File: config.mk
export PLATFORM = asap7
export DESIGN_NAME = sram_access_controller_flat
export DESIGN_NICKNAME = d
export VERILOG_FILES = /design/src/rtl/arm_pkg.sv /design/src/rtl/sram_access_controller_if.sv /design/src/rtl/sram_access_controller_phase_counter.sv /design/src/rtl/sram_access_controller.sv /design/src/flat_wrapper.sv
export SDC_FILE = /design/constraint.sdc
export NUM_CORES = 1
export LEC_CHECK = 0
export ABC_CLOCK_PERIOD_IN_PS = 500
export BUFFER_PORTS_ARGS = -buffer_cell BUFx3_ASAP7_75t_R
export CAP_MARGIN = 25
export CORE_UTILIZATION = 55
export CORNER = WC
export DETAILED_ROUTE_END_ITERATION = 12
export PLACE_DENSITY = 0.94
export SLEW_MARGIN = 0
export SYNTH_ARGS = -nofsm -noshare
export SYNTH_HDL_FRONTEND = slang
export SYNTH_SLANG_ARGS = --single-unit
File: constraint.sdc
# times in ps, capacitances in fF
create_clock -name clk -period 500 [get_ports clk]
set_clock_uncertainty 10 [all_clocks]
set_input_delay 25 -clock clk [delete_from_list [all_inputs] [get_ports clk]]
set_output_delay 25 -clock clk [all_outputs]
set_load 10 [all_outputs]
File: src/rtl/arm_pkg.sv
// rtl/arm_pkg.sv - shared types and constants for the SRAM access path
package arm_pkg;

  // Access sequencer states: one cycle to accept, two half-word phases, one completion cycle
  typedef enum logic [1:0] {
    IDLE = 2'd0,
    LOW  = 2'd1,
    HIGH = 2'd2,
    DONE = 2'd3
  } sram_state_t;

  // Byte address that maps onto SRAM word 0
  localparam int SRAM_BASE_ADDR = 1024;

  // SRAM half-word address width
  localparam int SRAM_ADDR_W = 18;

endpackage

File: src/rtl/sram_access_controller_if.sv
// rtl/sram_access_controller_if.sv - pipeline request and SRAM pin bundle
interface sram_access_controller_if #(
  parameter int ADDR_W = 18
);

  // Pipeline side
  logic              rd_en;
  logic              wr_en;
  logic [31:0]       address;
  logic [31:0]       write_data;
  logic [31:0]       read_data;
  logic              ready;

  // SRAM side
  logic [ADDR_W-1:0] sram_addr;
  logic [15:0]       sram_dq_o;
  logic [15:0]       sram_dq_i;
  logic              sram_dq_oe;
  logic              sram_we_n;
  logic              sram_oe_n;
  logic              sram_ce_n;
  logic              sram_ub_n;
  logic              sram_lb_n;

  // Pipeline plus SRAM device view: drives requests and read data, observes the controller
  modport master (
    output rd_en, wr_en, address, write_data, sram_dq_i,
    input  read_data, ready, sram_addr, sram_dq_o, sram_dq_oe,
    input  sram_we_n, sram_oe_n, sram_ce_n, sram_ub_n, sram_lb_n
  );

  // Controller view
  modport slave (
    input  rd_en, wr_en, address, write_data, sram_dq_i,
    output read_data, ready, sram_addr, sram_dq_o, sram_dq_oe,
    output sram_we_n, sram_oe_n, sram_ce_n, sram_ub_n, sram_lb_n
  );

endinterface

File: src/rtl/sram_access_controller_phase_counter.sv
// rtl/sram_access_controller_phase_counter.sv - wait-state counter for one half-word phase
module sram_phase_counter #(
  parameter int MAX = 3
) (
  input  logic clk,
  input  logic rst,
  input  logic clr,
  input  logic en,
  output logic last
);

  localparam int CW = (MAX > 1) ? $clog2(MAX) : 1;

  logic [CW-1:0] cnt_q;
  logic [CW-1:0] cnt_d;

  assign last = (cnt_q == CW'(MAX - 1));

  // Count 0..MAX-1 while enabled, wrapping so the next phase starts from zero
  always_comb begin
    cnt_d = cnt_q;
    if (clr) begin
      cnt_d = '0;
    end else if (en) begin
      cnt_d = last ? '0 : cnt_q + CW'(1);
    end
  end

  // Counter register
  always_ff @(posedge clk) begin
    if (!rst) begin
      cnt_q <= '0;
    end else begin
      cnt_q <= cnt_d;
    end
  end

endmodule

File: src/rtl/sram_access_controller.sv
// rtl/sram_access_controller.sv - sequences 32-bit loads/stores as two 16-bit SRAM phases
module sram_access_controller
  import arm_pkg::*;
#(
  parameter int ADDR_W      = SRAM_ADDR_W,
  parameter int BASE_ADDR   = SRAM_BASE_ADDR,
  parameter int WAIT_CYCLES = 3
) (
  input logic                      clk,
  input logic                      rst,
  sram_access_controller_if.slave  bus
);

  sram_state_t       state_q;
  sram_state_t       state_d;
  logic              op_read_q;
  logic [31:0]       addr_q;
  logic [31:0]       wdata_q;
  logic [15:0]       lo_q;
  logic [31:0]       read_data_q;

  logic              req;
  logic              cnt_en;
  logic              cnt_clr;
  logic              cnt_last;
  logic              phase_hi;
  logic              active;
  logic [ADDR_W-2:0] word;

  assign req      = bus.rd_en | bus.wr_en;
  assign phase_hi = (state_q == HIGH);
  assign active   = (state_q == LOW) || (state_q == HIGH);

  // Word offset from the SRAM base; out-of-window addresses simply wrap
  assign word = (ADDR_W-1)'((addr_q - 32'(BASE_ADDR)) >> 2);

  sram_phase_counter #(
    .MAX (WAIT_CYCLES)
  ) u_phase_counter (
    .clk  (clk),
    .rst  (rst),
    .clr  (cnt_clr),
    .en   (cnt_en),
    .last (cnt_last)
  );

  // Next-state logic; DONE always returns to IDLE so a held request is not replayed
  always_comb begin
    state_d = state_q;
    cnt_en  = 1'b0;
    cnt_clr = 1'b1;
    unique case (state_q)
      IDLE: begin
        if (req) state_d = LOW;
      end
      LOW: begin
        cnt_en  = 1'b1;
        cnt_clr = 1'b0;
        if (cnt_last) state_d = HIGH;
      end
      HIGH: begin
        cnt_en  = 1'b1;
        cnt_clr = 1'b0;
        if (cnt_last) state_d = DONE;
      end
      DONE: begin
        state_d = IDLE;
      end
      default: state_d = IDLE;
    endcase
  end

  // State, request latches and read assembly
  always_ff @(posedge clk) begin
    if (!rst) begin
      state_q     <= IDLE;
      op_read_q   <= 1'b0;
      addr_q      <= '0;
      wdata_q     <= '0;
      lo_q        <= '0;
      read_data_q <= '0;
    end else begin
      state_q <= state_d;
      if (state_q == IDLE && req) begin
        op_read_q <= bus.rd_en;
        addr_q    <= bus.address;
        wdata_q   <= bus.write_data;
      end
      if (state_q == LOW && cnt_last && op_read_q) begin
        lo_q <= bus.sram_dq_i;
      end
      if (state_q == HIGH && cnt_last && op_read_q) begin
        read_data_q <= {bus.sram_dq_i, lo_q};
      end
    end
  end

  // SRAM strobes and bus decoded from registered state only
  always_comb begin
    bus.sram_ce_n  = 1'b1;
    bus.sram_oe_n  = 1'b1;
    bus.sram_we_n  = 1'b1;
    bus.sram_dq_oe = 1'b0;
    bus.sram_dq_o  = '0;
    bus.sram_addr  = '0;
    if (active) begin
      bus.sram_ce_n  = 1'b0;
      bus.sram_oe_n  = ~op_read_q;
      bus.sram_we_n  = op_read_q;
      bus.sram_dq_oe = ~op_read_q;
      bus.sram_dq_o  = phase_hi ? wdata_q[31:16] : wdata_q[15:0];
      bus.sram_addr  = {word, phase_hi};
    end
  end

  assign bus.ready     = ((state_q == IDLE) && !req) || (state_q == DONE);
  assign bus.read_data = read_data_q;
  assign bus.sram_ub_n = 1'b0;
  assign bus.sram_lb_n = 1'b0;

endmodule
File: src/flat_wrapper.sv
// flat-port wrapper written by rule: the top's interface ports become plain ports
module sram_access_controller_flat import arm_pkg::*;
#(
  parameter int ADDR_W      = SRAM_ADDR_W,
  parameter int BASE_ADDR   = SRAM_BASE_ADDR,
  parameter int WAIT_CYCLES = 3
)
  (clk, rst, bus_rd_en, bus_wr_en, bus_address, bus_write_data, bus_sram_dq_i, bus_read_data, bus_ready, bus_sram_addr, bus_sram_dq_o, bus_sram_dq_oe, bus_sram_we_n, bus_sram_oe_n, bus_sram_ce_n, bus_sram_ub_n, bus_sram_lb_n);
  sram_access_controller_if #(.ADDR_W(ADDR_W)) bus_i ();
  input logic clk;
  input logic rst;
  input wire logic [$bits(bus_i.rd_en)-1:0] bus_rd_en;
  input wire logic [$bits(bus_i.wr_en)-1:0] bus_wr_en;
  input wire logic [$bits(bus_i.address)-1:0] bus_address;
  input wire logic [$bits(bus_i.write_data)-1:0] bus_write_data;
  input wire logic [$bits(bus_i.sram_dq_i)-1:0] bus_sram_dq_i;
  output wire logic [$bits(bus_i.read_data)-1:0] bus_read_data;
  output wire logic [$bits(bus_i.ready)-1:0] bus_ready;
  output wire logic [$bits(bus_i.sram_addr)-1:0] bus_sram_addr;
  output wire logic [$bits(bus_i.sram_dq_o)-1:0] bus_sram_dq_o;
  output wire logic [$bits(bus_i.sram_dq_oe)-1:0] bus_sram_dq_oe;
  output wire logic [$bits(bus_i.sram_we_n)-1:0] bus_sram_we_n;
  output wire logic [$bits(bus_i.sram_oe_n)-1:0] bus_sram_oe_n;
  output wire logic [$bits(bus_i.sram_ce_n)-1:0] bus_sram_ce_n;
  output wire logic [$bits(bus_i.sram_ub_n)-1:0] bus_sram_ub_n;
  output wire logic [$bits(bus_i.sram_lb_n)-1:0] bus_sram_lb_n;
  assign bus_i.rd_en = bus_rd_en;
  assign bus_i.wr_en = bus_wr_en;
  assign bus_i.address = bus_address;
  assign bus_i.write_data = bus_write_data;
  assign bus_i.sram_dq_i = bus_sram_dq_i;
  assign bus_read_data = bus_i.read_data;
  assign bus_ready = bus_i.ready;
  assign bus_sram_addr = bus_i.sram_addr;
  assign bus_sram_dq_o = bus_i.sram_dq_o;
  assign bus_sram_dq_oe = bus_i.sram_dq_oe;
  assign bus_sram_we_n = bus_i.sram_we_n;
  assign bus_sram_oe_n = bus_i.sram_oe_n;
  assign bus_sram_ce_n = bus_i.sram_ce_n;
  assign bus_sram_ub_n = bus_i.sram_ub_n;
  assign bus_sram_lb_n = bus_i.sram_lb_n;
  sram_access_controller #(.ADDR_W(ADDR_W), .BASE_ADDR(BASE_ADDR), .WAIT_CYCLES(WAIT_CYCLES)) u_core (.clk(clk), .rst(rst), .bus(bus_i));
endmodule
File: asap7_excerpts/config.mk
# Some lines of asap7/config.mk
# The design's config.mk overrides what is set with ?=.
export DONT_USE_CELLS          = *x1p*_ASAP7* *xp*_ASAP7*
export DONT_USE_CELLS          += SDF* ICG*
export IO_PLACER_H             ?= M4
export IO_PLACER_V             ?= M5
export PLACE_DENSITY ?= 0.60
export MIN_ROUTING_LAYER       ?= M2
export MIN_CLK_ROUTING_LAYER   ?= M4
export MAX_ROUTING_LAYER       ?= M7
File: asap7_excerpts/tech.lef
# Some lines of asap7/lef/asap7_tech_1x_201209.lef
LAYER M2
  TYPE ROUTING ;
  DIRECTION HORIZONTAL ;
  WIDTH 0.018 ;
  PITCH 0.045 0.036 ;
END M2
LAYER M3
  TYPE ROUTING ;
  DIRECTION VERTICAL ;
  PITCH 0.036 ;
  WIDTH 0.018 ;
END M3
LAYER M4
  TYPE ROUTING ;
  DIRECTION HORIZONTAL ;
  PITCH 0.048 ;
  WIDTH 0.024 ;
END M4
LAYER M5
  TYPE ROUTING ;
  DIRECTION VERTICAL ;
  PITCH 0.048 ;
  WIDTH 0.024 ;
END M5
LAYER M6
  TYPE ROUTING ;
  DIRECTION HORIZONTAL ;
  PITCH 0.064 ;
  WIDTH 0.032 ;
END M6
LAYER M7
  TYPE ROUTING ;
  DIRECTION VERTICAL ;
  PITCH 0.064 ;
  WIDTH 0.032 ;
  TYPE ROUTING ;
  DIRECTION VERTICAL ;
END M7
# Some lines of asap7/lef/asap7sc7p5t_28_R_1x_220121a.lef
SITE asap7sc7p5t
  CLASS CORE ;
  SIZE 0.054 BY 0.270 ;
END asap7sc7p5t
File: asap7_excerpts/setRC.tcl
# Some lines of asap7/setRC.tcl
# kohm/um and fF/um, for estimates until the routed wires are extracted.
set_layer_rc -layer M2 -resistance 4.62311E-02 -capacitance 1.84542E-01
set_layer_rc -layer M3 -resistance 3.63251E-02 -capacitance 1.53955E-01
set_layer_rc -layer M4 -resistance 2.03083E-02 -capacitance 1.89434E-01
set_layer_rc -layer M5 -resistance 1.93005E-02 -capacitance 1.71593E-01
set_layer_rc -layer M6 -resistance 1.18619E-02 -capacitance 1.76146E-01
set_layer_rc -layer M7 -resistance 1.25311E-02 -capacitance 1.47030E-01
set_wire_rc -signal -resistance 3.23151E-02 -capacitance 1.73323E-01
set_wire_rc -clock -resistance 5.13971E-02 -capacitance 1.44549E-01
File: asap7_excerpts/cells.lib
/* An excerpt, not the whole library; the values are those that the flow read. Cells: for some kinds
   of gate, the type with the most instances after synthesis (run 1). It also covers part of the
   worst setup path after synthesis (run 1). Delay tables are given for some arcs of that path, cut
   to the rows and columns near its slews and loads. Of an arc's conditions, only those that set its
   delay on the path are kept. The other tables are samples, cut to their first index points. Units
   and nominal conditions, the same in each file, are given once. Other cells, attributes and tables
   are omitted. */
/* asap7/lib/NLDM/asap7sc7p5t_INVBUF_RVT_SS_nldm_220122.lib.gz */
library (asap7sc7p5t_INVBUF_RVT_SS_nldm_211120) {
  delay_model : table_lookup;
  capacitive_load_unit (1,ff);
  leakage_power_unit : "1pW";
  time_unit : "1ps";
  voltage_unit : "1V";
  nom_temperature : 100;
  nom_voltage : 0.63;
  operating_conditions (PVT_0P63V_100C) {
    process : 1;
    temperature : 100;
    voltage : 0.63;
  }
  lu_table_template (delay_template_7x7_x1) {
    variable_1 : input_net_transition;
    variable_2 : total_output_net_capacitance;
  }
  cell (BUFx2_ASAP7_75t_R) {
    area : 0.0729;
    pin (Y) {
      direction : output;
      function : "A";
      max_capacitance : 92.16;
      timing () {
        related_pin : "A";
        timing_sense : positive_unate;
        timing_type : combinational;
        cell_fall (delay_template_7x7_x1) {
          index_1 ("40, 80, 160");
          index_2 ("5.76, 11.52");
          values ( \
            "52.5143, 66.8659", \
            "64.2226, 78.8034", \
            "79.6918, 94.6481" \
          );
        }
      }
    }
    pin (A) {
      direction : input;
      capacitance : 0.5065;
      rise_capacitance : 0.5065;
      fall_capacitance : 0.506375;
    }
  }
  cell (BUFx6f_ASAP7_75t_R) {
    area : 0.1458;
    leakage_power () {
      value : 5657.71;
    }
    pin (Y) {
      direction : output;
      function : "A";
      max_capacitance : 184.32;
    }
    pin (A) {
      direction : input;
      capacitance : 1.11924;
      rise_capacitance : 1.11924;
      fall_capacitance : 1.11802;
    }
  }
  cell (INVx1_ASAP7_75t_R) {
    area : 0.04374;
    leakage_power () {
      value : 707.158;
    }
    pin (Y) {
      direction : output;
      function : "!A";
      max_capacitance : 46.08;
      timing () {
        related_pin : "A";
        timing_sense : negative_unate;
        timing_type : combinational;
        cell_fall (delay_template_7x7_x1) {
          index_1 ("160, 320");
          index_2 ("2.88, 5.76, 11.52");
          values ( \
            "60.0924, 84.6722, 119.795", \
            "82.2933, 116.631, 166.354" \
          );
        }
      }
    }
    pin (A) {
      direction : input;
      capacitance : 0.578766;
      rise_capacitance : 0.578766;
      fall_capacitance : 0.578112;
    }
  }
}
/* asap7/lib/NLDM/asap7sc7p5t_OA_RVT_SS_nldm_211120.lib.gz */
library (asap7sc7p5t_OA_RVT_SS_nldm_211120) {
  cell (OA211x2_ASAP7_75t_R) {
    area : 0.11664;
    leakage_power () {
      value : 2244.72;
    }
    pin (Y) {
      direction : output;
      function : "(A1 * B * C) + (A2 * B * C)";
      max_capacitance : 92.16;
    }
    pin (A1) {
      direction : input;
      capacitance : 0.452518;
      rise_capacitance : 0.450054;
      fall_capacitance : 0.452518;
    }
    pin (A2) {
      direction : input;
      capacitance : 0.481403;
      rise_capacitance : 0.481403;
      fall_capacitance : 0.480953;
    }
    pin (B) {
      direction : input;
      capacitance : 0.364942;
      rise_capacitance : 0.364942;
      fall_capacitance : 0.359935;
    }
    pin (C) {
      direction : input;
      capacitance : 0.375156;
      rise_capacitance : 0.375156;
      fall_capacitance : 0.368269;
    }
  }
}
/* asap7/lib/NLDM/asap7sc7p5t_SEQ_RVT_SS_nldm_220123.lib */
library (asap7sc7p5t_SEQ_RVT_SS_nldm_220123) {
  lu_table_template (delay_template_7x7) {
    variable_1 : input_net_transition;
    variable_2 : total_output_net_capacitance;
  }
  power_lut_template (passive_power_template_7x1) {
    variable_1 : input_transition_time;
  }
  cell (DFFHQNx1_ASAP7_75t_R) {
    area : 0.2916;
    leakage_power () {
      value : 3148.24;
    }
    pin (QN) {
      direction : output;
      function : "IQN";
      max_capacitance : 46.08;
      timing () {
        related_pin : "CLK";
        timing_sense : non_unate;
        timing_type : rising_edge;
        cell_fall (delay_template_7x7) {
          index_1 ("5, 10, 20");
          index_2 ("1.44, 2.88, 5.76");
          values ( \
            "77.2515, 90.3294, 109.369", \
            "79.0601, 92.1511, 111.196", \
            "82.6789, 95.7604, 114.813" \
          );
        }
      }
    }
    pin (CLK) {
      direction : input;
      capacitance : 0.446638;
      rise_capacitance : 0.446567;
      fall_capacitance : 0.446638;
      internal_power () {
        when : "(!D * !QN)";
        fall_power (passive_power_template_7x1) {
          index_1 ("5, 10");
          values ( \
            "0.451302, 0.449199" \
          );
        }
      }
    }
    pin (D) {
      direction : input;
      capacitance : 0.524726;
      rise_capacitance : 0.524726;
      fall_capacitance : 0.518657;
    }
    ff (IQN,IQNN) {
      clocked_on : "CLK";
      next_state : "!D";
    }
  }
}
/* asap7/lib/NLDM/asap7sc7p5t_SIMPLE_RVT_SS_nldm_211120.lib.gz */
library (asap7sc7p5t_SIMPLE_RVT_SS_nldm_211120) {
  lu_table_template (delay_template_7x7_x1) {
    variable_1 : input_net_transition;
    variable_2 : total_output_net_capacitance;
  }
  cell (NAND2x1_ASAP7_75t_R) {
    area : 0.08748;
    pin (Y) {
      direction : output;
      function : "(!A) + (!B)";
      max_capacitance : 46.08;
      timing () {
        related_pin : "B";
        timing_sense : negative_unate;
        timing_type : combinational;
        cell_rise (delay_template_7x7_x1) {
          index_1 ("20, 40");
          index_2 ("2.88, 5.76, 11.52");
          values ( \
            "31.8669, 50.5575, 87.4359", \
            "39.2225, 57.8283, 94.6082" \
          );
        }
      }
    }
    pin (A) {
      direction : input;
      capacitance : 0.924899;
      rise_capacitance : 0.924899;
      fall_capacitance : 0.89242;
    }
    pin (B) {
      direction : input;
      capacitance : 0.924444;
      rise_capacitance : 0.924352;
      fall_capacitance : 0.924444;
    }
  }
  cell (OR2x2_ASAP7_75t_R) {
    area : 0.08748;
    leakage_power () {
      value : 1874.86;
    }
    pin (Y) {
      direction : output;
      function : "(A) + (B)";
      max_capacitance : 92.16;
    }
    pin (A) {
      direction : input;
      capacitance : 0.473034;
      rise_capacitance : 0.464643;
      fall_capacitance : 0.473034;
    }
    pin (B) {
      direction : input;
      capacitance : 0.486821;
      rise_capacitance : 0.486821;
      fall_capacitance : 0.485815;
    }
  }
  cell (XOR2x2_ASAP7_75t_R) {
    area : 0.16038;
    pin (Y) {
      direction : output;
      function : "(A * !B) + (!A * B)";
      max_capacitance : 92.16;
      timing () {
        related_pin : "B";
        timing_sense : positive_unate;
        timing_type : combinational;
        when : "!A";
        cell_fall (delay_template_7x7_x1) {
          index_1 ("20, 40, 80, 160");
          index_2 ("1.44, 2.88, 5.76");
          values ( \
            "43.7918, 49.3594, 58.36", \
            "48.8182, 54.4002, 63.3976", \
            "57.4808, 63.1645, 72.2694", \
            "69.8479, 75.9453, 85.4894" \
          );
        }
      }
    }
    pin (A) {
      direction : input;
      capacitance : 0.847255;
      rise_capacitance : 0.783507;
      fall_capacitance : 0.847255;
    }
    pin (B) {
      direction : input;
      capacitance : 0.901156;
      rise_capacitance : 0.901156;
      fall_capacitance : 0.893152;
    }
  }
}
-- Word-level counts from Yosys, hierarchy flattened
Index checks and enable logic that the tools add are counted.
- register bits after elaboration: 104
- input bits: 84
- output and inout port bits: 73
- word-level logic and storage cells: 44
- add/subtract/negate cells: 2
- equal/unequal tests: 7
- mux-type cells: 13
- bitwise operators: 2
- reduce and logical (&&, ||, !) cells: 13
- operator list (kind ; count):
    $mux W16 ; 2
    $sub A19 B11 Y19 const B ; 1
    $mux W18 ; 1
    $mux W2 ; 4
    $pmux W2 S4 ; 1
    $eq A2 B2 Y1 const B ; 3
    $logic_and A1 B1 Y1 ; 6
    $ne A2 B1 Y1 const B ; 3
    $mux W1 ; 5
    $reduce_and A3 Y1 ; 1
    $add A2 B1 Y2 const B ; 1
    $eq A2 B1 Y1 const B ; 1
    $logic_not A2 Y1 ; 1
    $logic_or A1 B1 Y1 ; 2
    $reduce_and A2 Y1 ; 1
    $reduce_or A2 Y1 ; 1
    $logic_not A1 Y1 ; 1
    $not A1 Y1 ; 1
    $or A1 B1 Y1 ; 1

-- Longest topological paths before layout
Gate-level depths: netlist (run 1).
- depth in word-level cells: 4
- depth in mapped cells: 7
- depth with buffers taken out: 4

-- Modules after synthesis
From an unflattened synthesis (run 1), not the netlist that was laid out.
- cell total of the unflattened synthesis: 631
- area total of the unflattened synthesis: 81.502 µm²
- by module, submodules not included (module ; times used ; cells each ; area an instance (µm²) ; sequential area each (µm²)):
    sram_access_controller ; 1 ; 619 ; 80.000 ; 29.160
    sram_phase_counter ; 1 ; 12 ; 1.502 ; 0.583

-- Least setup slack after synthesis (run 1)
Ideal clock, no wire load.
- path kind: reg2out
- start point: register u_core.state_q[0]
- end point: output bus_sram_dq_oe
- arrival time: 388.0 ps
- data required time: 465.0 ps
- setup slack: 77.0 ps
- cell stages (with the launch flop): 5
- path buffers: 1
- cells stage by stage: DFFHQNx1 BUFx2 XOR2x2 NAND2x1 INVx1
- longest elaborated chain between the ends: 3
- elaborated cells on any way between the ends: 4
- those cells by class: 2 x eq/ne; 1 x mux; 1 x reduce/logical
- ends and longest elaborated chain (element ; line ; source):
    start: declaration ; sram_access_controller.sv:14 ; sram_state_t state_q;
    start signal: assignment ; sram_access_controller.sv:83 ; state_q <= state_d;
    $eq A2 B1 Y1 / $eq A2 B2 Y1 (equally long branches) ; sram_access_controller.sv:32 ; assign active = (state_q == LOW) || (state_q == HIGH);
    $logic_or A1 B1 Y1 * ; sram_access_controller.sv:32 ;
    $mux W1 * ; sram_access_controller.sv:106 ; if (active) begin
    end: declaration ; flat_wrapper.sv:21 ; output wire logic [$bits(bus_i.sram_dq_oe)-1:0] bus_sram_dq_oe;
Every way passes the cells marked *; elsewhere a longest branch is shown, timed or not.

-- Worst setup path in the final report (run 1)
- start point: register u_core.state_q[1]
- end point: output bus_sram_dq_o[10]
- longest elaborated chain between the ends: 3
- elaborated cells on any way between the ends: 5
- those cells by class: 2 x eq/ne; 2 x mux; 1 x reduce/logical
- ends and longest elaborated chain (element ; line ; source):
    $eq A2 B2 Y1 / $eq A2 B1 Y1 (equally long branches) ; sram_access_controller.sv:31, sram_access_controller.sv:32 ;
    $mux W16 / $logic_or A1 B1 Y1 (equally long branches) ; sram_access_controller.sv:111, sram_access_controller.sv:32 ;
    $mux W16 * ; sram_access_controller.sv:106 ;
    end: declaration ; flat_wrapper.sv:20 ; output wire logic [$bits(bus_i.sram_dq_o)-1:0] bus_sram_dq_o;
Marks and branches as above.

-- The excerpt's cells in the synthesized netlist (run 1)
- instances and area (cell type ; count ; area of all instances (µm²)):
    INVx1 ; 105 ; 4.593
    DFFHQNx1 ; 102 ; 29.743
    BUFx6f ; 55 ; 8.019
    OA211x2 ; 51 ; 5.949
    OR2x2 ; 49 ; 4.287
    BUFx2 ; 37 ; 2.697
    NAND2x1 ; 4 ; 0.350
    XOR2x2 ; 1 ; 0.160
    other types (20) ; 170 ; 23.241
    total ; 574 ; 79.038

-- Worst setup path after synthesis (run 1), arc by arc
Ideal clock, no wire load.
- path kind: reg2out
- launch clock arrival: 0.0 ps
- arc by arc (cell type ; pins ; edge in and out ; slew at the input (ps) ; fanout ; load (fF) ; cell delay (ps) ; output arrival (ps)):
    DFFHQNx1 ; CLK -> QN ; rise -> fall ; 0.0 ; 4 ; 2.29 ; 83.1 ; 83.1
    BUFx2 ; A -> Y ; fall -> fall ; 48.8 ; 10 ; 6.84 ; 57.8 ; 140.9
    XOR2x2 ; B -> Y ; fall -> fall ; 41.3 ; 4 ; 2.45 ; 53.0 ; 194.0
    NAND2x1 ; B -> Y ; fall -> rise ; 24.0 ; 2 ; 10.58 ; 82.8 ; 276.8
    INVx1 ; A -> Y ; rise -> fall ; 162.5 ; 1 ; 10.00 ; 111.2 ; 388.0
- arrival time: 388.0 ps
- data required time: 465.0 ps
- setup slack: 77.0 ps

==> results of run 1 <==
-- synthesized netlist by cell type --
cell type    n  share of area
INVx1      105          0.058
DFFHQNx1   102           0.38
BUFx6f      55           0.10
OA211x2     51          0.075
OR2x2       49          0.054
BUFx2       37          0.034
OR3x1       34          0.038
OA221x2     32          0.094
AND3x1      21          0.023
AOI221x1    16          0.041
OAI22x1     16          0.030
AND2x2      13          0.014
OA21x2       8          0.010
AND4x1       6         0.0077
AOI21x1      4         0.0059
BUFx3        4         0.0044
NAND2x1      4         0.0044
NOR2x1       4         0.0044
AND5x1       2         0.0030
AO21x1       2         0.0022
XNOR2x2      2         0.0041
AND5x2       1         0.0037
INVx4        1         0.0011
NAND2x2      1         0.0018
OA31x2       1         0.0028
OR5x1        1         0.0015
TIELOx1      1        0.00055
XOR2x2       1         0.0020
-- metrics by stage --
step	power (mW)	setup WS, ps	cell area (um2)	hold WS, ps	instances
floorplan	0.322	77.0	79.1	28.3	575
global placement	0.318	70.0	83.7	58.9	717
detailed placement	0.320	62.5	83.7	61.1	717
CTS	0.464	3.70	95.4	1.71	857
global route	0.476	1.71	95.8	0.690	861
finish	0.466	20.6	95.8	9.35	861
-- logic make-up (layout without fill, tap and decap cells) --
kind of cell           Yosys count  after routing  synth area share
AO/OA/AOI/OAI                  130            130             0.262
other                            1              2          0.000553
XOR/XNOR                         3              3           0.00609
buffers and inverters          202            400             0.199
AND/OR/NAND/NOR                136            136             0.156
flip-flops                     102            102             0.376
-- worst max-delay path, delay by kind of cell (launching register included) --
kind | cells | cell delay, ps
AO/OA/AOI/OAI | 1 | 31
buffers and inverters | 3 | 162
flip-flops | 1 | 105
AND/OR/NAND/NOR | 1 | 33
-- worst min path at each step --
stage	startpoint	depth (start not counted)	endpoint
3_3_place_gp	bus_rd_en	3	u_core.op_read_q
5_1_grt	bus_sram_dq_i[0]	4	u_core.lo_q[0]
2_1_floorplan	bus_rd_en	2	u_core.op_read_q
4_1_cts	bus_sram_dq_i[11]	4	u_core.lo_q[11]
3_5_place_dp	bus_rd_en	3	u_core.op_read_q
6_report	bus_sram_dq_i[0]	4	u_core.lo_q[0]
-- power groups by stage --
stage          sequential, mW  clock [mW]  combinational [mW]
2_1_floorplan           0.217           0               0.105
3_3_place_gp            0.218           0               0.100
3_5_place_dp            0.218           0               0.102
4_1_cts                 0.210       0.140               0.115
5_1_grt                 0.211       0.144               0.121
6_report                0.210       0.139               0.117
-- what timing repair did --
action | 4_1_cts | 5_1_grt
gates resized for setup | 2 | 3
setup buffers | 4 | 0
endpoints found under the setup margin | 17 | 18
hold buffers | 120 | 4
pin swaps | 1 | 1
endpoints found under the hold margin | 83 | 4
-- state kept, by name, indices dropped and copies added (netlist names) --
signal	count
u_core.addr_q	17
u_core.bus.read_data	32
u_core.lo_q	16
u_core.op_read_q	1
u_core.state_q	2
u_core.u_phase_counter.cnt_q	2
u_core.wdata_q	32
-- routing by layer --
metal,track usage,vias to the layer above
M1,-,2281
M2,0.207,3004
M3,0.230,359
M4,0.0359,106
M5,0.0493,0
M6,0,0
M7,0,-
-- cell type report --
class	instances	area share
multi-input cells	269	0.350
flip-flops and latches	102	0.311
repair buffers	278	0.237
inverters	106	0.0489
well taps	88	0.0268
clock buffers	13	0.0230
clock inverters	3	0.00320
tie cells	2	0.000913
==> flow_summary.json, run 1 <==
{
  "crit_path_end_kind": "output pin",
  "wl_per_cell_um": 2.00,
  "grt_usage": 0.107,
  "htreeDepth": 3,
  "drtIter0Drc": 168,
  "critPathLaunch": "u_core.state_q[1]",
  "ir_worst_vdd_v": 0.00167,
  "fin_setup_tns_ps": 0,
  "ys_types": 28,
  "drt_pass1_iterations": 4,
  "synth-seq-cells": 102,
  "switching_power_mw": 0.133,
  "grt_first_pass_wirelength_um": 2700,
  "top_layer": "M5",
  "slowest_delay_ps": 105,
  "syn_area_um2": 79.0,
  "p_sw_frac": 0.284,
  "portBuffers": 139,
  "clock_latency_ps": 99,
  "finalCriticalPeriod_ps": 479,
  "maxCapViolations": 0,
  "endpoint": "bus_sram_dq_o[10]",
  "period_share": 0.959,
  "hold_class": "primary input to flip-flop",
  "slew-limit-headroom": 0.144,
  "ant_nets": 0,
  "initial_core_util": 0.557,
  "cp_slowest_cell": "DFFHQNx2",
  "ioPinCount": 157,
  "avgSynthCellArea_um2": 0.138,
  "viasPerCell": 6.68,
  "areaGrowthSynthToFinish_pct": 21.2,
  "worst_pin_slew_ps": 274,
  "die_area_um2": 196,
  "row_count": 44,
  "clk_pin_slew_worst_paths_ps": 46,
  "drive_gt1_frac": 0.590,
  "critPathMaxFanout": 19,
  "cts_buffers": 9,
  "drc_errors": 0,
  "gp_congestion": 0.549,
  "worstSetupPathType": "flip-flop to output pin",
  "core_area_um2": 142,
  "fin_util": 0.676,
  "comb_power_share": 0.251,
  "grt_pass1_vias": 5747,
  "cts_tree": "done",
  "m4_length_um": 161,
  "wl_m2_um": 562,
  "totalWireLength_um": 1720,
  "wl_m3_um": 896,
  "clock_path_buffers": 2,
  "drv_slew": 0,
  "p_leak_nw": 1290,
  "syn_inst": 574,
  "rsz0062_at_grt": "false",
  "regArea_um2": 29.8,
  "die_w_um": 14.0,
  "power.share.sequential": 0.451,
  "ys_seq_area_frac": 0.376,
  "crit_arrival_ps": 444,
  "path_cells": "BUFx3 > NAND2x1 > BUFx4f > OAI22x1 > BUFx3",
  "multiInputGateArea_um2": 33.5,
  "grt-ovfl-total": 0,
  "hpwlAfterDp_um": 1120,
  "powerDensity_nw_per_um2": 4870,
  "startpoint_type": "flip-flop",
  "die_h_um": 14.0,
  "reg2reg_from": "u_core.state_q[1]",
  "setup_viol_count_final": 0,
  "fin_nets": 852,
  "r2r_cells": 4,
  "cts.sinks": 102,
  "route.vias.total": 5750,
  "status": "completed",
  "cts-root-buf": "BUFx4",
  "required_ps": 465,
  "reg2reg_to": "u_core.wdata_q[13]",
  "internal-power_mw": 0.332,
  "layout_commonest_cell": "BUFx3",
  "p_clk_frac": 0.298,
  "grt_max_degree": 66,
  "r2r_slack_ps": 60,
  "diodes": 0,
  "ys_warn_count": 1,
  "critPathMostFrequentCell": "BUFx3",
  "fmax_mhz": 2090,
  "hold_viol_final": 0,
  "fillers": 605,
  "final_cell_mix": "BUFx3 (142), BUFx2 (130), INVx1 (105)"
}
No activity file was read; power rests on OpenSTA's default activity.
==> run 2, diff against run 1 <==
--- a/constraint.sdc
+++ b/constraint.sdc
@@ -5,2 +5,2 @@
 set_output_delay 25 -clock clk [all_outputs]
-set_load 10 [all_outputs]
+set_load 0.5 [all_outputs]
==> flow_summary.json, run 2 (synthesis results as in run 1) <==
{
  "status": "completed",
  "ir_worst_vdd_v": 0.00200,
  "hold_viol_final": 0,
  "crit_arrival_ps": 439,
  "drtIter0Drc": 108,
  "gp_congestion": 0.554,
  "fin_area_um2": 95.0,
  "htreeDepth": 3,
  "grt_usage": 0.106,
  "die_area_um2": 196,
  "hold_class": "primary input to flip-flop",
  "period_share": 0.949,
  "cts_buffers": 9,
  "slowest_delay_ps": 108,
  "cp_slowest_cell": "DFFHQNx2",
  "fin_ws_ps": 25.7,
  "die_h_um": 14.0,
  "powerDensity_nw_per_um2": 4480,
  "crit_path_end_kind": "output pin",
  "die_w_um": 14.0,
  "wl_per_cell_um": 1.99,
  "route.vias.total": 5858,
  "fmax_mhz": 2110,
  "report.power.total_mw": 0.426,
  "diodes": 0,
  "fin_nets": 846,
  "ant_nets": 0,
  "required_ps": 465,
  "path_cells": "BUFx2 > NAND2x2 > BUFx6f > OAI22x1 > BUFx3",
  "cts.sinks": 102,
  "initial_core_util": 0.557,
  "setup_viol_count_final": 0,
  "drive_gt1_frac": 0.585,
  "regArea_um2": 29.8,
  "place_inst": 716,
  "drt_pass1_iterations": 4,
  "finalCriticalPeriod_ps": 474,
  "grt_first_pass_wirelength_um": 2690,
  "cts_tree": "done",
  "multiInputGateArea_um2": 33.7,
  "drc_errors": 0,
  "worst_pin_slew_ps": 273,
  "slew-limit-headroom": 0.146,
  "r2r_slack_ps": 36,
  "drv_slew": 0,
  "grt-ovfl-total": 0,
  "p_leak_nw": 1270,
  "ioPinCount": 157,
  "cts-root-buf": "BUFx4",
  "worstSetupPathType": "flip-flop to output pin",
  "clock_latency_ps": 99,
  "portBuffers": 139,
  "viasPerCell": 6.85,
  "core_area_um2": 142,
  "dpl_cell_area_um2": 83.6,
  "clk_pin_slew_worst_paths_ps": 47,
  "critPathMaxFanout": 21,
  "clock_path_buffers": 2,
  "hpwlAfterDp_um": 1110,
  "fillers": 597,
  "rsz0062_at_grt": "false",
  "final_cell_mix": "BUFx3 (143), BUFx2 (124), INVx1 (105)",
  "fin_setup_tns_ps": 0,
  "row_count": 44,
  "grt_pass1_vias": 5720,
  "place_ws_ps": 60.6,
  "totalWireLength_um": 1700,
  "layout_commonest_cell": "BUFx3",
  "maxCapViolations": 0,
  "hold_ws_ps": 4.11,
  "areaGrowthSynthToFinish_pct": 20.2,
  "fin_util": 0.670,
  "instances_no_fill": 855,
  "grt_max_degree": 51,
  "startpoint_type": "flip-flop"
}
-- run 2: changes by cell type in the layout (fill, tap and decap cells not counted), sizes merged --
cell  previous run  this run
BUF            291       285
INV            109       108
XOR2             1         2
-- run 2: final timing paths --
path / from / end / depth (start not counted)
max reg2reg: u_core.state_q[1] / u_core.wdata_q[13] / 4
min reg2reg: u_core.bus.read_data[3] / u_core.bus.read_data[3] / 1
max: u_core.state_q[0] / bus_sram_dq_o[6] / 5
min: bus_wr_en / u_core.op_read_q / 5
-- run 2: timing repair --
action | CTS | global route
endpoints found under the hold margin | 83 | 0
hold buffers | 119 | 0
setup buffers | 2 | 1
cloned | 0 | 1
setup endpoints to repair | 24 | 36
resized for setup | 4 | 1
pin swaps | 2 | 1
-- run 2: power breakdown --
group | switching (mW) | internal (mW)
Clock | 0.0644 | 0.0571
Combinational | 0.0372 | 0.0565
Sequential | 0.00795 | 0.202
-- run 2: worst max-delay path, delay by kind of cell, from the launching register on --
kind	cells	cell delay (ps)
and+or+nand+nor	1	48
buffers and inverters	3	155
AOI/OAI and AO/OA	1	24
DFF	1	108
-- run 2: area by class of cell --
type | count | share of cell area
clock buffers | 14 | 0.0196
flip-flops and latches | 102 | 0.313
multi-input cells | 270 | 0.354
inverters | 106 | 0.0493
well taps | 88 | 0.0270
tie cells | 2 | 0.000921
clock inverters | 2 | 0.00230
repair buffers | 271 | 0.233
-- run 2: layer usage --
| layer | vias up | GRT usage | routed length [um] |
|---|---|---|---|
| M3 | 413 | 0.223 | 849 |
| M5 | 0 | 0.0495 | 108 |
| M6 | 0 | 0 | 0 |
| M4 | 106 | 0.0362 | 167 |
| M1 | 2269 | - | - |
| M7 | - | 0 | 0 |
| M2 | 3070 | 0.208 | 576 |
